==> src/rtl/edge_pkg.sv <==
// Shared widths, Sobel weights and gradient type for the edge-detection engine.
package edge_pkg;

  localparam int unsigned PIX_W_DEF = 8;
  localparam int unsigned MAG_W_DEF = 8;

  // 1-2-1 smoothing weights; the centre row/column carries weight zero.
  localparam int KW_SIDE = 1;
  localparam int KW_MID  = 2;

  typedef logic signed [PIX_W_DEF+2:0] grad_t;

endpackage

==> src/rtl/sobel_kernel3x3.sv <==
// Combinational Sobel Gx/Gy for one 3x3 neighbourhood a b c / d e f / g h i.
module sobel_kernel3x3
  import edge_pkg::*;
#(
  parameter int unsigned PIX_W = PIX_W_DEF
) (
  input  logic [PIX_W-1:0]        a,
  input  logic [PIX_W-1:0]        b,
  input  logic [PIX_W-1:0]        c,
  input  logic [PIX_W-1:0]        d,
  input  logic [PIX_W-1:0]        f,
  input  logic [PIX_W-1:0]        g,
  input  logic [PIX_W-1:0]        h,
  input  logic [PIX_W-1:0]        i,
  output logic signed [PIX_W+2:0] gx,
  output logic signed [PIX_W+2:0] gy
);

  localparam int unsigned GW = PIX_W + 3;

  int gx_full;
  int gy_full;

  // Range is +/-4*(2^PIX_W-1), so truncating to PIX_W+3 signed bits is exact.
  always_comb begin
    gx_full = KW_SIDE * int'(c) + KW_MID * int'(f) + KW_SIDE * int'(i)
            - KW_SIDE * int'(a) - KW_MID * int'(d) - KW_SIDE * int'(g);
    gy_full = KW_SIDE * int'(g) + KW_MID * int'(h) + KW_SIDE * int'(i)
            - KW_SIDE * int'(a) - KW_MID * int'(b) - KW_SIDE * int'(c);
    gx = GW'(gx_full);
    gy = GW'(gy_full);
  end

endmodule

==> src/rtl/sobel_window_engine.sv <==
// Three-stage valid/ready Sobel engine: gradients, |Gx|+|Gy|, saturate/threshold/count.
module sobel_window_engine
  import edge_pkg::*;
#(
  parameter int unsigned PIX_W = PIX_W_DEF,
  parameter int unsigned MAG_W = MAG_W_DEF,
  parameter int unsigned CNT_W = 16
) (
  input  logic             clk,
  input  logic             rst_n,
  input  logic [31:0]      p0,  p1,  p2,  p3,  p4,  p5,
  input  logic [31:0]      p6,  p7,  p8,  p9,  p10, p11,
  input  logic [31:0]      p12, p13, p14, p15, p16, p17,
  input  logic             in_valid,
  output logic             in_ready,
  input  logic [MAG_W-1:0] threshold,
  input  logic             out_ready,
  output logic             out_valid,
  output logic [MAG_W-1:0] mag0,
  output logic [MAG_W-1:0] mag1,
  output logic [MAG_W-1:0] mag2,
  output logic [MAG_W-1:0] mag3,
  output logic [3:0]       edges,
  output logic [CNT_W-1:0] edge_count,
  input  logic             count_clr
);

  localparam int unsigned GW      = PIX_W + 3;
  localparam int unsigned MAG_MAX = (1 << MAG_W) - 1;

  logic [31:0]      win [18];
  logic [PIX_W-1:0] px  [18];
  logic             unused_hi;

  assign win = '{p0, p1, p2, p3, p4, p5, p6, p7, p8,
                 p9, p10, p11, p12, p13, p14, p15, p16, p17};

  always_comb begin
    unused_hi = 1'b0;
    for (int n = 0; n < 18; n++) begin
      px[n]     = win[n][PIX_W-1:0];
      unused_hi = unused_hi ^ (^(win[n] >> PIX_W));
    end
  end

  logic adv;
  assign adv      = !out_valid || out_ready;
  assign in_ready = adv;

  // Stage 1 inputs: centre k uses window columns k..k+2.
  logic signed [GW-1:0] gx_s0 [4];
  logic signed [GW-1:0] gy_s0 [4];

  for (genvar k = 0; k < 4; k++) begin : g_kern
    sobel_kernel3x3 #(
      .PIX_W(PIX_W)
    ) u_kern (
      .a (px[k]),
      .b (px[k+1]),
      .c (px[k+2]),
      .d (px[k+6]),
      .f (px[k+8]),
      .g (px[k+12]),
      .h (px[k+13]),
      .i (px[k+14]),
      .gx(gx_s0[k]),
      .gy(gy_s0[k])
    );
  end

  logic                 v1_q, v2_q, out_valid_q;
  logic signed [GW-1:0] gx_q  [4];
  logic signed [GW-1:0] gy_q  [4];
  logic [GW-1:0]        m_q   [4];
  logic [GW-1:0]        m_d   [4];
  logic [MAG_W-1:0]     mag_q [4];
  logic [MAG_W-1:0]     mag_d [4];
  logic [3:0]           edge_q, edge_d;
  logic [GW-1:0]        ax, ay;
  logic [CNT_W-1:0]     cnt_q, cnt_d;
  logic [2:0]           pop;
  logic [CNT_W:0]       cnt_sum;

  always_comb begin
    ax     = '0;
    ay     = '0;
    edge_d = '0;
    for (int k = 0; k < 4; k++) begin
      ax     = gx_q[k][GW-1] ? -gx_q[k] : gx_q[k];
      ay     = gy_q[k][GW-1] ? -gy_q[k] : gy_q[k];
      m_d[k] = ax + ay;
      if (32'(m_q[k]) > MAG_MAX) mag_d[k] = MAG_W'(MAG_MAX);
      else                       mag_d[k] = MAG_W'(m_q[k]);
      edge_d[k] = mag_d[k] > threshold;
    end
  end

  // Clear takes priority over the handshake it coincides with.
  always_comb begin
    pop = '0;
    for (int k = 0; k < 4; k++) pop = pop + 3'(edge_q[k]);
    cnt_sum = {1'b0, cnt_q} + (CNT_W+1)'(pop);
    cnt_d   = cnt_q;
    if (count_clr)                     cnt_d = '0;
    else if (out_valid_q && out_ready) cnt_d = cnt_sum[CNT_W] ? '1 : cnt_sum[CNT_W-1:0];
  end

  always_ff @(posedge clk or negedge rst_n) begin
    if (!rst_n) begin
      v1_q        <= 1'b0;
      v2_q        <= 1'b0;
      out_valid_q <= 1'b0;
      edge_q      <= '0;
      cnt_q       <= '0;
      for (int k = 0; k < 4; k++) begin
        gx_q[k]  <= '0;
        gy_q[k]  <= '0;
        m_q[k]   <= '0;
        mag_q[k] <= '0;
      end
    end else begin
      cnt_q <= cnt_d;
      if (adv) begin
        v1_q        <= in_valid;
        v2_q        <= v1_q;
        out_valid_q <= v2_q;
        edge_q      <= edge_d;
        for (int k = 0; k < 4; k++) begin
          gx_q[k]  <= gx_s0[k];
          gy_q[k]  <= gy_s0[k];
          m_q[k]   <= m_d[k];
          mag_q[k] <= mag_d[k];
        end
      end
    end
  end

  assign out_valid  = out_valid_q;
  assign mag0       = mag_q[0];
  assign mag1       = mag_q[1];
  assign mag2       = mag_q[2];
  assign mag3       = mag_q[3];
  assign edges      = edge_q;
  assign edge_count = cnt_q;

endmodule

==> config.mk <==
export PLATFORM = ihp-sg13g2
export DESIGN_NAME = sobel_window_engine
export DESIGN_NICKNAME = d
export VERILOG_FILES = /design/src/rtl/edge_pkg.sv /design/src/rtl/sobel_kernel3x3.sv /design/src/rtl/sobel_window_engine.sv
export SDC_FILE = /design/constraint.sdc
export NUM_CORES = 1
export LEC_CHECK = 0
export BUFFER_PORTS_ARGS = -buffer_cell sg13g2_buf_4
export CAP_MARGIN = 40
export CORE_ASPECT_RATIO = 0.6
export CORE_MARGIN = 24
export CORE_UTILIZATION = 53
export CTS_CLUSTER_DIAMETER = 120
export CTS_CLUSTER_SIZE = 5
export DETAILED_ROUTE_END_ITERATION = 6
export PLACE_DENSITY = 0.77
export SLEW_MARGIN = 20
export SYNTH_ARGS = -nofsm -noshare
export SYNTH_HDL_FRONTEND = slang
export SYNTH_SLANG_ARGS = --single-unit
export TNS_END_PERCENT = 20
==> constraint.sdc <==
create_clock -name clk -period 3.2 [get_ports clk]
set_clock_uncertainty 0.1 [all_clocks]
set_input_delay 0 -clock clk [delete_from_list [all_inputs] [get_ports clk]]
set_output_delay 0 -clock clk [all_outputs]
set_load 0.05 [all_outputs]
* Word-level counts from Yosys, hierarchy flattened *
Index checks and enable logic that the tools add are counted.

storage, ports and cells
  bits in registers = 187
  output and inout bits = 54

cells by class
  order comparisons = 8
  muxes and demuxes = 15
  add/sub/neg operators = 56
  reductions and logical operators = 4

operators with widths
  cell                                                                              count
  11-bit by 9-bit subtractor with 11-bit output                                     16
  11-bit by 9-bit adder with 11-bit output                                          8
  11-bit 2-to-1 mux                                                                 8
  11-bit negator                                                                    8
  11-bit by 10-bit subtractor with 11-bit output                                    8
  8-bit by 9-bit adder with 10-bit output                                           8
  16-bit 2-to-1 mux                                                                 3
  11-bit adder                                                                      4
  11-bit by 8-bit greater-than comparator with 1-bit output, second input constant  4
  8-bit greater-than comparator                                                     4
  8-bit 2-to-1 mux                                                                  4
  16-bit by 3-bit adder with 17-bit output                                          1
  2-bit by 1-bit adder with 3-bit output                                            1
  3-bit by 1-bit adder with 3-bit output                                            1
  1-bit by 1-bit adder with 2-bit output                                            1
  2-bit nonzero test                                                                1
  1-bit logical AND                                                                 1
  1-bit zero test                                                                   1
  1-bit logical OR                                                                  1

* Depth between registers and ports, before layout *
Gate-level depths: netlist of the first run.

  depth after elaboration = 7
  mapped depth = 23

* Hierarchy *
Synthesis of the first run repeated with hierarchy kept, for this count alone.

second synthesis, totals
  cells, all modules = 4097
  area total of the unflattened synthesis = 49721.1 sq um

by module, submodules not included
  module               seq. area each (sq um)  cells an instance  instances  area each (sq um)
  sobel_kernel3x3      0.0                     685                4          7082.7
  sobel_window_engine  9160.9                  1357               1          21390.5

* Worst setup path after synthesis of the first run *
OpenSTA, ideal clock, no wires.

  path type = in2reg
  start point = in p1[1]
  end point = reg gy_q[30] (netlist bit)
  data required time = 2.976 ns
  slack = 0.783 ns
  stages on the path = 17
  arrival time = 2.193 ns
  cells stage by stage = buf_16 xor2_1 xor2_1 xnor2_1 xnor2_1 a22oi_1 a21o_1 a221oi_1 nor3_2 nor3_2 a21oi_2 or3_1 buf_8 nand4_1 nand4_1 mux2_1 or4_1

between the ends
  longest elaborated chain between the ends = 3

RTL lines
  what                                            RTL line                    source
  from (decl)                                     sobel_window_engine.sv:11   input logic [31:0] p0, p1, p2, p3, p4, p5,
  11-bit by 9-bit subtractor with 11-bit output   sobel_kernel3x3.sv:29       - KW_SIDE * int'(a) - KW_MID * int'(b) - KW_SIDE * int'(c);
  11-bit by 10-bit subtractor with 11-bit output  sobel_kernel3x3.sv:29
  11-bit by 9-bit subtractor with 11-bit output   sobel_kernel3x3.sv:29
  to (signal, indexed assignment)                 sobel_window_engine.sv:130  gy_q[k] <= gy_s0[k];
  to (decl)                                       sobel_window_engine.sv:73   logic signed [GW-1:0] gy_q [4];

Every way passes these cells.
A chain may end at the register's enable or synchronous reset.

* Final worst setup path of the first run *
  start point = in p16[0]
  end point = reg gy_q[9] (netlist bit)

between the ends
  longest elaborated chain between the ends = 5

RTL lines
  what                                            RTL line                   source
  from (decl)                                     sobel_window_engine.sv:13  input logic [31:0] p12, p13, p14, p15, p16, p17,
  8-bit by 9-bit adder with 10-bit output         sobel_kernel3x3.sv:28      gy_full = KW_SIDE * int'(g) + KW_MID * int'(h) + KW_SIDE * int'(i)
  11-bit by 9-bit adder with 11-bit output        sobel_kernel3x3.sv:28
  11-bit by 9-bit subtractor with 11-bit output   sobel_kernel3x3.sv:29
  11-bit by 10-bit subtractor with 11-bit output  sobel_kernel3x3.sv:29
  11-bit by 9-bit subtractor with 11-bit output   sobel_kernel3x3.sv:29

Every way passes these cells.

==> out/metrics.cfg, run 1 <==
[setup_path]
cp.arrival_ns=3.11
worst_r2r_path_depth=15
worst-path-buf-inv=3
series_of_cell_instances_along_the_critical_path=dlygate4sd3_1, buf_4, a21o_1, a21oi_1, o21ai_1, buf_4, a21oi_1, nor3_1, nor4_2, xor2_1, xor2_1, a21oi_1, nor2_1, a221oi_1, nand2_1, and3_1, or4_1
critical_path_s_top_delay_family=simple AND/OR/NAND/NOR gates
crit-reg2reg-launch=gy_q[32]$_DFFE_PN0P_
worstReg2RegEnd=m_q[31]$_DFFE_PN0P_
crit_path_top_delay_cell=sg13g2_dlygate4sd3_1
worstSetupPathType=in2reg
crit_required_ns=3.27
cpPeakStageDelay_ns=0.37
cp_common_cell=sg13g2_a21oi_1
timing.reg2reg.setup_slack_ns=0.34
worst_setup_path_end_kind=register
crit_path_max_fanout=6
cp-start-kind=input pin

[timing]
number_of_max_fanout_violations_in_the_final_report=1
tightestPinTransition_ns=0.587
slew-limit-headroom_pct=76.6
setup_total_negative_slack_ns=0
clock_period_minus_final_worst_setup_slack_ns=3.04
highest_attainable_clock_frequency_mhz=329
slew_viol_final=0
setup_violations=0
number_of_endpoints_with_negative_hold_slack_in_the_final_report=0
final.period_utilization_pct=94.8
setup_repair_after_global_routing_missed_its_margin=no

[synth]
synthFlopType=sg13g2_dfrbpq_1
synth_area_leaders=sg13g2_dfrbpq_1 (20%), sg13g2_xnor2_1 (19%), sg13g2_o21ai_1 (7.6%)
ys_ff_latch=179
netlist-cell-type-count=40
postSynthNetCount=4349
synth_cells=3760
mappedNetlistArea_sq_um=44500
yosys_warnings=1
synth_xor_area_share_pct=23.1
synth_top_area_share_pct=19.7
register_area_share_after_synthesis_pct=19.7
post_synth_and_or_nand_nor_area_fraction_pct=26.1
synth_comb_area_leader=simple AND/OR/NAND/NOR gates
netlist.top_cell.by_area=sg13g2_dfrbpq_1
syn_area_per_cell_sq_um=11.8
synth.most_common_cell=sg13g2_xnor2_1
compound_gate_fraction_of_synth_area_pct=19.9
post_synth_mux_area_share_pct=1.31
post_synth_most_frequent_cells=sg13g2_xnor2_1 (572), sg13g2_nor2_1 (395), sg13g2_o21ai_1 (372)

[route]
initialDrtViolationCount=1352
overall_routed_net_length_microns=110000
routedWlPerCell_microns=28.6
firstDrtPassIters=5
drc_errors=0
antenna_left=0
average_vias_per_placed_instance=6.38
vias=24600

[global_route]
antenna_found_initial=0
grt_overall_usage_pct=12.1
grt_first_pass_wirelength_microns=165000
largest_net_degree_at_the_start_of_global_routing=17
globalRoute.totalOverflow=0
number_of_global_route_vias_before_repair=24500

[layout]
finalNetCount=4439
n_antenna_cell=0
final_cell_area_sq_um=48200
final_core_util_pct=58.8
areaGrowthSynthToFinish_pct=8.27
final_cell_count_no_fill=3861
final_layout_size_suffix_gt1_share_pct=7.85

[die]
core_region_area_sq_um=82000
die_area_sq_um=115000
ports_placed_on_the_boundary=643
effective_utilization_at_floorplan_pct=54.3
chipHeight_microns=273
num_tap_cells=0
floorplan.rows=58
chipWidth_microns=422

[clocking]
cts_tree=built
clock_latency_ns=0.30
clock_path_buffers=3
postCtsResizedCells=0
clock_sink_count=179
htree_levels=5
numCtsBuffers=49
root_buffer=sg13g2_buf_16
cts.clk_slew.worst_paths_ns=0.02

[power]
power-per-cell-area_nw_per_um2=397
intPower_w=0.0112
ir_worst_vdd_uv=15900
net-switching-power_w=0.00797
power.switching_fraction_pct=41.6
combinationalPowerShare_pct=56.4
total_leakage_power_nw=2380
total_power_w=0.0192
seq_power_share_pct=27.3
clock_power_share_pct=16.3

[hold_path]
holdCritPathClass=in2reg
timing.hold.worst.start=threshold[6]
hold-path-cell-count=4
hold_critical_path_endpoint=edges[3]$_DFFE_PN0P_

[placement]
port-buffer-count=210
detail_placement_hpwl_microns=93300
total_cell_area_at_the_placement_stage_sq_um=45700
placed_cells_incl_taps=3786
globalplace.congestion=0.534

[outcome]
violated_checks=fanout limit
run_status=finished with violations

[run]
cap_viol_max_count=0

[cells in the final DEF, fill, tap and decap left out, types with 63 or more instances in the layout]
| cell | instances |
|---|---|
| sg13g2_a21o_1 | 69 |
| sg13g2_a21oi_1 | 304 |
| sg13g2_a22oi_1 | 71 |
| sg13g2_and2_1 | 76 |
| sg13g2_buf_1 | 221 |
| sg13g2_buf_4 | 211 |
| sg13g2_dfrbpq_1 | 179 |
| sg13g2_inv_1 | 176 |
| sg13g2_nand2_1 | 346 |
| sg13g2_nand2b_1 | 78 |
| sg13g2_nand3_1 | 92 |
| sg13g2_nor2_1 | 395 |
| sg13g2_nor2b_1 | 115 |
| sg13g2_nor3_1 | 75 |
| sg13g2_o21ai_1 | 372 |
| sg13g2_or2_1 | 63 |
| sg13g2_xnor2_1 | 572 |
| sg13g2_xor2_1 | 136 |
[through the flow]
stage	setup slack (ns)	hold WS, ns
floorplan	0.783	-0.00299
global placement	0.209	0.0343
detailed placement	0.140	0.0365
CTS	0.0732	0.00763
global route	0.0361	0.0159
finish	0.165	0.0192
[final cells by class]
class / count / area (sq um)
fill: 4650 / 33800
inverter: 166 / 909
clock buffer: 49 / 2220
timing repair buffer: 446 / 4880
clock inverter: 13 / 70.8
multi-input combinational: 3008 / 31400
sequential: 179 / 8770
[routing by layer]
metal	routed length, microns	global-route usage (%)	vias to the layer above	part of all wire, %
Metal4	3160	0.115	16	2.9
Metal1	-	-	12700	-
Metal2	47700	24.3	11300	43
Metal3	59400	24.0	606	54
Metal5	145	0.0354	-	0.13
[cells by family after synthesis]
logic type / count (synthesis)
and+or+nand+nor: 1379
AOI/OAI and AO/OA: 891
muxes: 30
DFF: 179
buffers and inverters: 573
xor gates and xnor gates: 708
[worst register-to-register path, delay by kind of cell (launching register included)]
kind / cells / stage delay [ns]
AOI/OAI and AO/OA: 9 / 1.47
xor gates and xnor gates: 2 / 0.26
DFF: 1 / 0.37
and+or+nand+nor: 4 / 0.54
[flip-flops by register name, summed over array words and instances, names as in the netlist, 4 cells and up]
register / cells
gx_q: 44
edge_count: 16
m_q: 40
mag2: 8
gy_q: 40
edges: 4
mag3: 8
mag1: 8
mag0: 8
[worst max path at each step]
stage	startpoint	endpoint	slack, ns	cells past startpoint
2_1_floorplan	p1[1]	gy_q[30]$_DFFE_PN0P_	0.78	17
3_3_place_gp	p16[0]	gy_q[9]$_DFFE_PN0P_	0.21	15
3_5_place_dp	p16[0]	gy_q[9]$_DFFE_PN0P_	0.14	15
4_1_cts	p16[0]	gy_q[9]$_DFFE_PN0P_	0.07	16
5_1_grt	p16[0]	gy_q[9]$_DFFE_PN0P_	0.04	17
6_report	p16[0]	gy_q[9]$_DFFE_PN0P_	0.16	17
[power groups by stage]
stage / Sequential, W / Combinational [W] / Clock (W)
finish: 0.00523 / 0.0108 / 0.00313
global route: 0.00531 / 0.0118 / 0.00323
CTS: 0.00521 / 0.0106 / 0.00313
detailed placement: 0.00523 / 0.0105 / 0
global placement: 0.00522 / 0.0103 / 0
floorplan: 0.00504 / 0.00820 / 0
[timing repair]
action,CTS,global route
hold endpoints to repair,25,0
setup buffers,0,3
endpoints found under the setup margin,0,4
hold buffers,10,0
(Power assumes the default switching activity.)
==> run 2: changes to the inputs <==
BUFFER_PORTS_ARGS = -buffer_cell sg13g2_buf_1   (was -buffer_cell sg13g2_buf_4)
REMOVE_ABC_BUFFERS = 1   (was not set)
==> run 2 against run 1 <==
Against the previous run:
- the flow still finishes with violations (fanout limit)
- hold slack gained 0.059 ns
- first-iteration DRC count grew 19%
- highest routed layer unchanged
- non-clock buffer count grew 50
- final cell count grew 1.3%
- worst setup slack gained 0.15 ns
==> out/metrics.cfg, run 2 (synthesized netlist as in run 1, its figures left out) <==
[route]
firstDrtPassIters=5
overall_routed_net_length_microns=113000
metal3RoutedLength_microns=59200
initialDrtViolationCount=1614
antenna_left=0
metal2Wirelength_microns=49000
average_vias_per_placed_instance=6.35
routedWlPerCell_microns=28.8
wl_metal4_microns=3850
drc_errors=0
vias=24800

[layout]
final_layout_size_suffix_gt1_share_pct=2.53
final_cell_count_no_fill=3912
finalNetCount=4489
most_frequent_cells_in_the_layout=sg13g2_xnor2_1 (572), sg13g2_buf_1 (475), sg13g2_nor2_1 (395), sg13g2_o21ai_1 (372), sg13g2_nand2_1 (346)
largest-register=gx_q
flip_flop_count_of_the_largest_register_all_copies_and_words_added=44
areaGrowthSynthToFinish_pct=5.65
registers_with_the_most_flip_flops=gx_q (44), gy_q (40), m_q (40)
final_cell_area_sq_um=47000
layout_commonest_cell=sg13g2_xnor2_1
n_fill_cell=4733
final_core_util_pct=57.4

[power]
intPower_w=0.0111
total_power_w=0.0190
clock_power_share_pct=16.5
ir_worst_vdd_uv=20000
seq_power_share_pct=27.2
combinationalPowerShare_pct=56.3
net-switching-power_w=0.00794
power-per-cell-area_nw_per_um2=404
total_leakage_power_nw=2410
power.switching_fraction_pct=41.8

[placement]
detail_placement_hpwl_microns=95900
port-buffer-count=210
globalplace.congestion=0.555
total_cell_area_at_the_placement_stage_sq_um=44600
placed_cells_incl_taps=3839

[die]
ports_placed_on_the_boundary=643
core_region_area_sq_um=82000
num_tap_cells=0
die_area_sq_um=115000
chipWidth_microns=422
floorplan.rows=58
effective_utilization_at_floorplan_pct=54.3
chipHeight_microns=273

[global_route]
groute.layer.metal2.usage_pct=25.6
number_of_global_route_vias_before_repair=24800
grt_overall_usage_pct=12.5
largest_net_degree_at_the_start_of_global_routing=17
globalRoute.totalOverflow=0
grt.metal4_usage_pct=0.0332
grt_first_pass_wirelength_microns=168000
busiest_layer=Metal2
antenna_found_initial=4
global_route.usage.metal3_pct=24.0

[timing]
setup_violations=0
slew-limit-headroom_pct=73.4
slew_viol_final=0
number_of_endpoints_with_negative_hold_slack_in_the_final_report=0
setup_repair_after_global_routing_missed_its_margin=no
tightestPinTransition_ns=0.667
final.hold.worst_slack_ns=0.0786
clock_period_minus_final_worst_setup_slack_ns=2.89
final.period_utilization_pct=90.2
number_of_max_fanout_violations_in_the_final_report=1
highest_attainable_clock_frequency_mhz=346

[outcome]
violated_checks=fanout limit
run_status=finished with violations

[setup_path]
cpPeakStageDelay_ns=0.30
critical_path_s_top_delay_family=compound AO/OA/AOI/OAI gates
worst_setup_path_end_kind=register
worstSetupPathType=in2reg
crit-reg2reg-launch=gy_q[10]$_DFFE_PN0P_
crit_path_max_fanout=7
cp.arrival_ns=2.96
timing.reg2reg.setup_slack_ns=0.32
timing.critical_path.from=p4[1]
series_of_cell_instances_along_the_critical_path=buf_1, and2_1, a221oi_1, o21ai_1, o21ai_1, a21oi_1, xnor2_1, xnor2_1, a21oi_1, nor2_1, a221oi_1, buf_2, a21oi_1, o21ai_1, nand2_2, xnor2_1, mux2_1
worst-path-buf-inv=2
crit_path_top_delay_cell=sg13g2_a221oi_1
crit_required_ns=3.27
cp-start-kind=input pin

[clocking]
postCtsResizedCells=0
numCtsBuffers=49
clock_sink_count=179
clock_path_buffers=3
htree_levels=5
clock_latency_ns=0.31
root_buffer=sg13g2_buf_16
cts.clk_slew.worst_paths_ns=0.02
cts_tree=built

[run]
cap_viol_max_count=0

[hold_path]
timing.hold.worst.start=p16[5]
holdCritPathClass=in2reg

==> run 2: cell count changes in the layout (fill, tap and decap cells not counted), sizes merged <==
cell / previous run / this run
buf: 485 / 535
antennanp: 0 / 1
==> run 2: power groups by stage <==
stage | clock network, W | logic, W | registers (W)
floorplan | 0 | 0.00762 | 0.00524
global placement | 0 | 0.0102 | 0.00515
detailed placement | 0 | 0.0104 | 0.00517
CTS | 0.00313 | 0.0105 | 0.00516
global route | 0.00322 | 0.0117 | 0.00524
finish | 0.00313 | 0.0107 | 0.00517
==> run 2: metal layers <==
metal | vias to the layer above | part of all wire (%)
Metal5 | - | 0.59
Metal4 | 36 | 3.4
Metal3 | 704 | 53
Metal2 | 11400 | 43
Metal1 | 12700 | -
==> run 2: metrics by stage <==
| stage | setup slack [ns] | TNS (ns) |
|---|---|---|
| 6_report | 0.314 | 0 |
| 5_1_grt | 0.0866 | 0 |
| 4_1_cts | 0.385 | 0 |
| 3_5_place_dp | 0.112 | 0 |
| 3_3_place_gp | 0.204 | 0 |
| 2_1_floorplan | -5.68 | -544.03 |
==> run 2: what timing repair did <==
action	in CTS	in global routing
hold endpoints to repair	20	0
setup buffers	0	0
hold buffers	10	0
==> run 2: layout make-up <==
type / instances / area (sq um) / area share (%)
clock buffers: 49 / 2220 / 4.72
inverters: 166 / 909 / 1.93
flip-flops and latches: 179 / 8770 / 18.6
multi-input cells: 3008 / 31400 / 66.7
clock inverters: 13 / 70.8 / 0.150
diodes: 1 / 5.44 / 0.0116
repair buffers: 496 / 3710 / 7.89
==> run 2: worst reg2reg max path, stage by stage, from the launching register on <==
cell	delay, ns
sg13g2_dfrbpq_1	0.26
sg13g2_buf_2	0.20
sg13g2_xor2_1	0.10
sg13g2_o21ai_1	0.17
sg13g2_nand3_1	0.12
sg13g2_a21oi_1	0.20
sg13g2_a21oi_1	0.17
sg13g2_nor3_1	0.12
sg13g2_o21ai_1	0.15
sg13g2_o21ai_1	0.23
sg13g2_nand3_1	0.16
sg13g2_a21o_1	0.13
sg13g2_a21oi_1	0.17
sg13g2_nor2_1	0.08
sg13g2_o21ai_1	0.16
sg13g2_xnor2_1	0.14
sg13g2_a21oi_1	0.08
==> run 2: final timing paths <==
path                                        end  cells past startpoint
max in group asynchronous      v1_q$_DFFE_PN0P_                      5
setup reg to reg             m_q[9]$_DFFE_PN0P_                     16
setup / recovery           gx_q[20]$_DFFE_PN0P_                     17
hold reg to reg             m_q[19]$_DFFE_PN0P_                      2
hold / removal             gy_q[16]$_DFFE_PN0P_                      4
min in group asynchronous  gx_q[34]$_DFFE_PN0P_                      2
==> run 3: changes to the inputs <==
CORE_UTILIZATION = 52   (was 53)
PLACE_DENSITY = 0.79   (was 0.77)
clock period = 2.4 ns   (was 3.2 ns; I/O delays follow)
==> run 3 against run 2 <==
Against the previous run:
- clock power grew 34%
- critical endpoint is now m_q[2]$_DFFE_PN0P_
- via count grew 17%
- flip-flop and latch count is the same
- sequential power grew 35%
- cell area grew 15%
- register-to-register slack lost 0.70 ns
- global-route usage grew 0.97 points
- largest power group unchanged
- the flow finishes with violations (fanout limit, setup timing)
==> out/metrics.cfg, run 3 (synthesized netlist as in run 1, its figures left out) <==
[timing]
setup_repair_after_global_routing_missed_its_margin=yes
clock_period_minus_final_worst_setup_slack_ns=2.78
number_of_max_fanout_violations_in_the_final_report=1
highest_attainable_clock_frequency_mhz=359
tightestPinTransition_ns=0.357
final_critical_path_setup_slack_ns=-0.385
slew-limit-headroom_pct=85.7
slew_viol_final=0
final.period_utilization_pct=116
setup_violations=35
number_of_endpoints_with_negative_hold_slack_in_the_final_report=0
final.hold.worst_slack_ns=0.0703

[power]
total_power_w=0.0286
ir_worst_vdd_uv=25000
total_leakage_power_nw=2230
power-per-cell-area_nw_per_um2=531

[run]
cap_viol_max_count=0

[setup_path]
worst_setup_path_end_kind=register
timing.reg2reg.setup_slack_ns=-0.38
crit-reg2reg-launch=gy_q[1]$_DFFE_PN0P_
crit_path_top_delay_cell=sg13g2_dfrbpq_2
worstReg2RegEnd=m_q[2]$_DFFE_PN0P_
crit_required_ns=2.47
cpPeakStageDelay_ns=0.22
crit_path_max_fanout=6
cp.arrival_ns=2.85
cp_common_cell=sg13g2_buf_1
worstSetupPathType=reg2reg
cp-start-kind=register
worst_r2r_path_depth=26

[route]
average_vias_per_placed_instance=6.14
initialDrtViolationCount=2116
drc_errors=0
antenna_left=0
overall_routed_net_length_microns=127000
firstDrtPassIters=5
vias=29100
routedWlPerCell_microns=26.9

[clocking]
htree_levels=5
numCtsBuffers=49
clock_latency_ns=0.30
cts_tree=built
clock_sink_count=179
cts.clk_slew.worst_paths_ns=0.02
clock_path_buffers=3
root_buffer=sg13g2_buf_16

[die]
die_area_sq_um=117000
floorplan.rows=59
chipWidth_microns=426
ports_placed_on_the_boundary=643
chipHeight_microns=275
effective_utilization_at_floorplan_pct=52.9
num_tap_cells=0
core_region_area_sq_um=84200

[global_route]
largest_net_degree_at_the_start_of_global_routing=17
grt_overall_usage_pct=13.4
antenna_found_initial=4
grt_first_pass_wirelength_microns=188000
number_of_global_route_vias_before_repair=27800
globalRoute.totalOverflow=0

[placement]
port-buffer-count=210
detail_placement_hpwl_microns=105000
total_cell_area_at_the_placement_stage_sq_um=50300
globalplace.congestion=0.561

[layout]
final_layout_size_suffix_gt1_share_pct=6.03
most_frequent_cells_in_the_layout=sg13g2_buf_1 (1177), sg13g2_xnor2_1 (572), sg13g2_nor2_1 (390), sg13g2_o21ai_1 (372), sg13g2_nand2_1 (338)
flip_flop_count_of_the_largest_register_all_copies_and_words_added=44
final_cell_area_sq_um=53900
registers_with_the_most_flip_flops=gx_q (44), gy_q (40), m_q (40)
finalNetCount=5318
areaGrowthSynthToFinish_pct=21.1
largest-register=gx_q
n_fill_cell=4463
layout_commonest_cell=sg13g2_buf_1

[outcome]
run_status=finished with violations
violated_checks=fanout limit, setup timing

[hold_path]
timing.hold.worst.start=p7[7]
holdCritPathClass=in2reg
hold_critical_path_endpoint=gx_q[32]$_DFFE_PN0P_
hold-path-cell-count=5

[run 3: changes by cell type in the layout (fill, tap and decap cells not counted), sizes merged]
cell         delta
buf           +831
antennanp       +3
dlygate4sd3     -2
[run 3: how the worst max path moves through the flow]
stage,startpoint,end,slack (ns),cells after the start
2_1_floorplan,out_valid$_DFFE_PN0P_,gx_q[21]$_DFFE_PN0P_,-6.48,6
3_3_place_gp,p14[1],gy_q[20]$_DFFE_PN0P_,-0.32,18
3_5_place_dp,p1[1],gy_q[30]$_DFFE_PN0P_,-0.40,19
4_1_cts,gx_q[32]$_DFFE_PN0P_,m_q[31]$_DFFE_PN0P_,-0.03,16
5_1_grt,gy_q[1]$_DFFE_PN0P_,m_q[2]$_DFFE_PN0P_,-0.57,26
6_report,gy_q[1]$_DFFE_PN0P_,m_q[2]$_DFFE_PN0P_,-0.38,26
[run 3: timing repair]
| action | 4_1_cts | 5_1_grt |
|---|---|---|
| pin swaps | 42 | 77 |
| hold buffers | 8 | 0 |
| gates resized for setup | 27 | 55 |
| endpoints found under the setup margin | 25 | 52 |
| setup buffers | 46 | 69 |
| hold endpoints to repair | 18 | 0 |
[run 3: layer usage]
layer,GRT usage (%),vias to the layer above,routed length (microns)
Metal1,-,14400,-
Metal2,28.9,13200,55500
Metal3,24.5,1392,62400
Metal4,0.488,65,8470
Metal5,0.164,-,1040
[run 3: final cells by class]
type | count | area, sq um | area share [%]
Timing Repair Buffer | 1325 | 10300 | 19.2
Clock buffer | 49 | 2220 | 4.12
Antenna cell | 4 | 21.8 | 0.0404
Sequential cell | 179 | 8790 | 16.3
Multi-Input combinational cell | 3008 | 31600 | 58.6
Inverter | 166 | 911 | 1.69
Clock inverter | 13 | 70.8 | 0.131
[run 3: power by group]
part	internal, W	switching (W)
Combinational	0.00756	0.00991
Sequential	0.00601	0.000963
Clock	0.00297	0.00122
[run 3: metrics by stage]
step | util (%) | std cells | worst slack, ns | setup TNS, ns
3_5_place_dp | 59.8 | 4564 | -0.405 | -10.97
3_3_place_gp | 59.8 | 4564 | -0.316 | -7.56
4_1_cts | 63.2 | 4680 | -0.0321 | -0.280
5_1_grt | 64.0 | 4744 | -0.569 | -10.65
6_report | 64.0 | 4744 | -0.385 | -4.26
2_1_floorplan | - | 3353 | -6.48 | -675.23
[run 3: critical path: cells and delay by family, from the launching register on]
family / cells / cell delay (ns)
xor gates and xnor gates: 3 / 0.49
buffers and inverters: 21 / 1.61
DFF: 1 / 0.22
AOI/OAI and AO/OA: 2 / 0.24
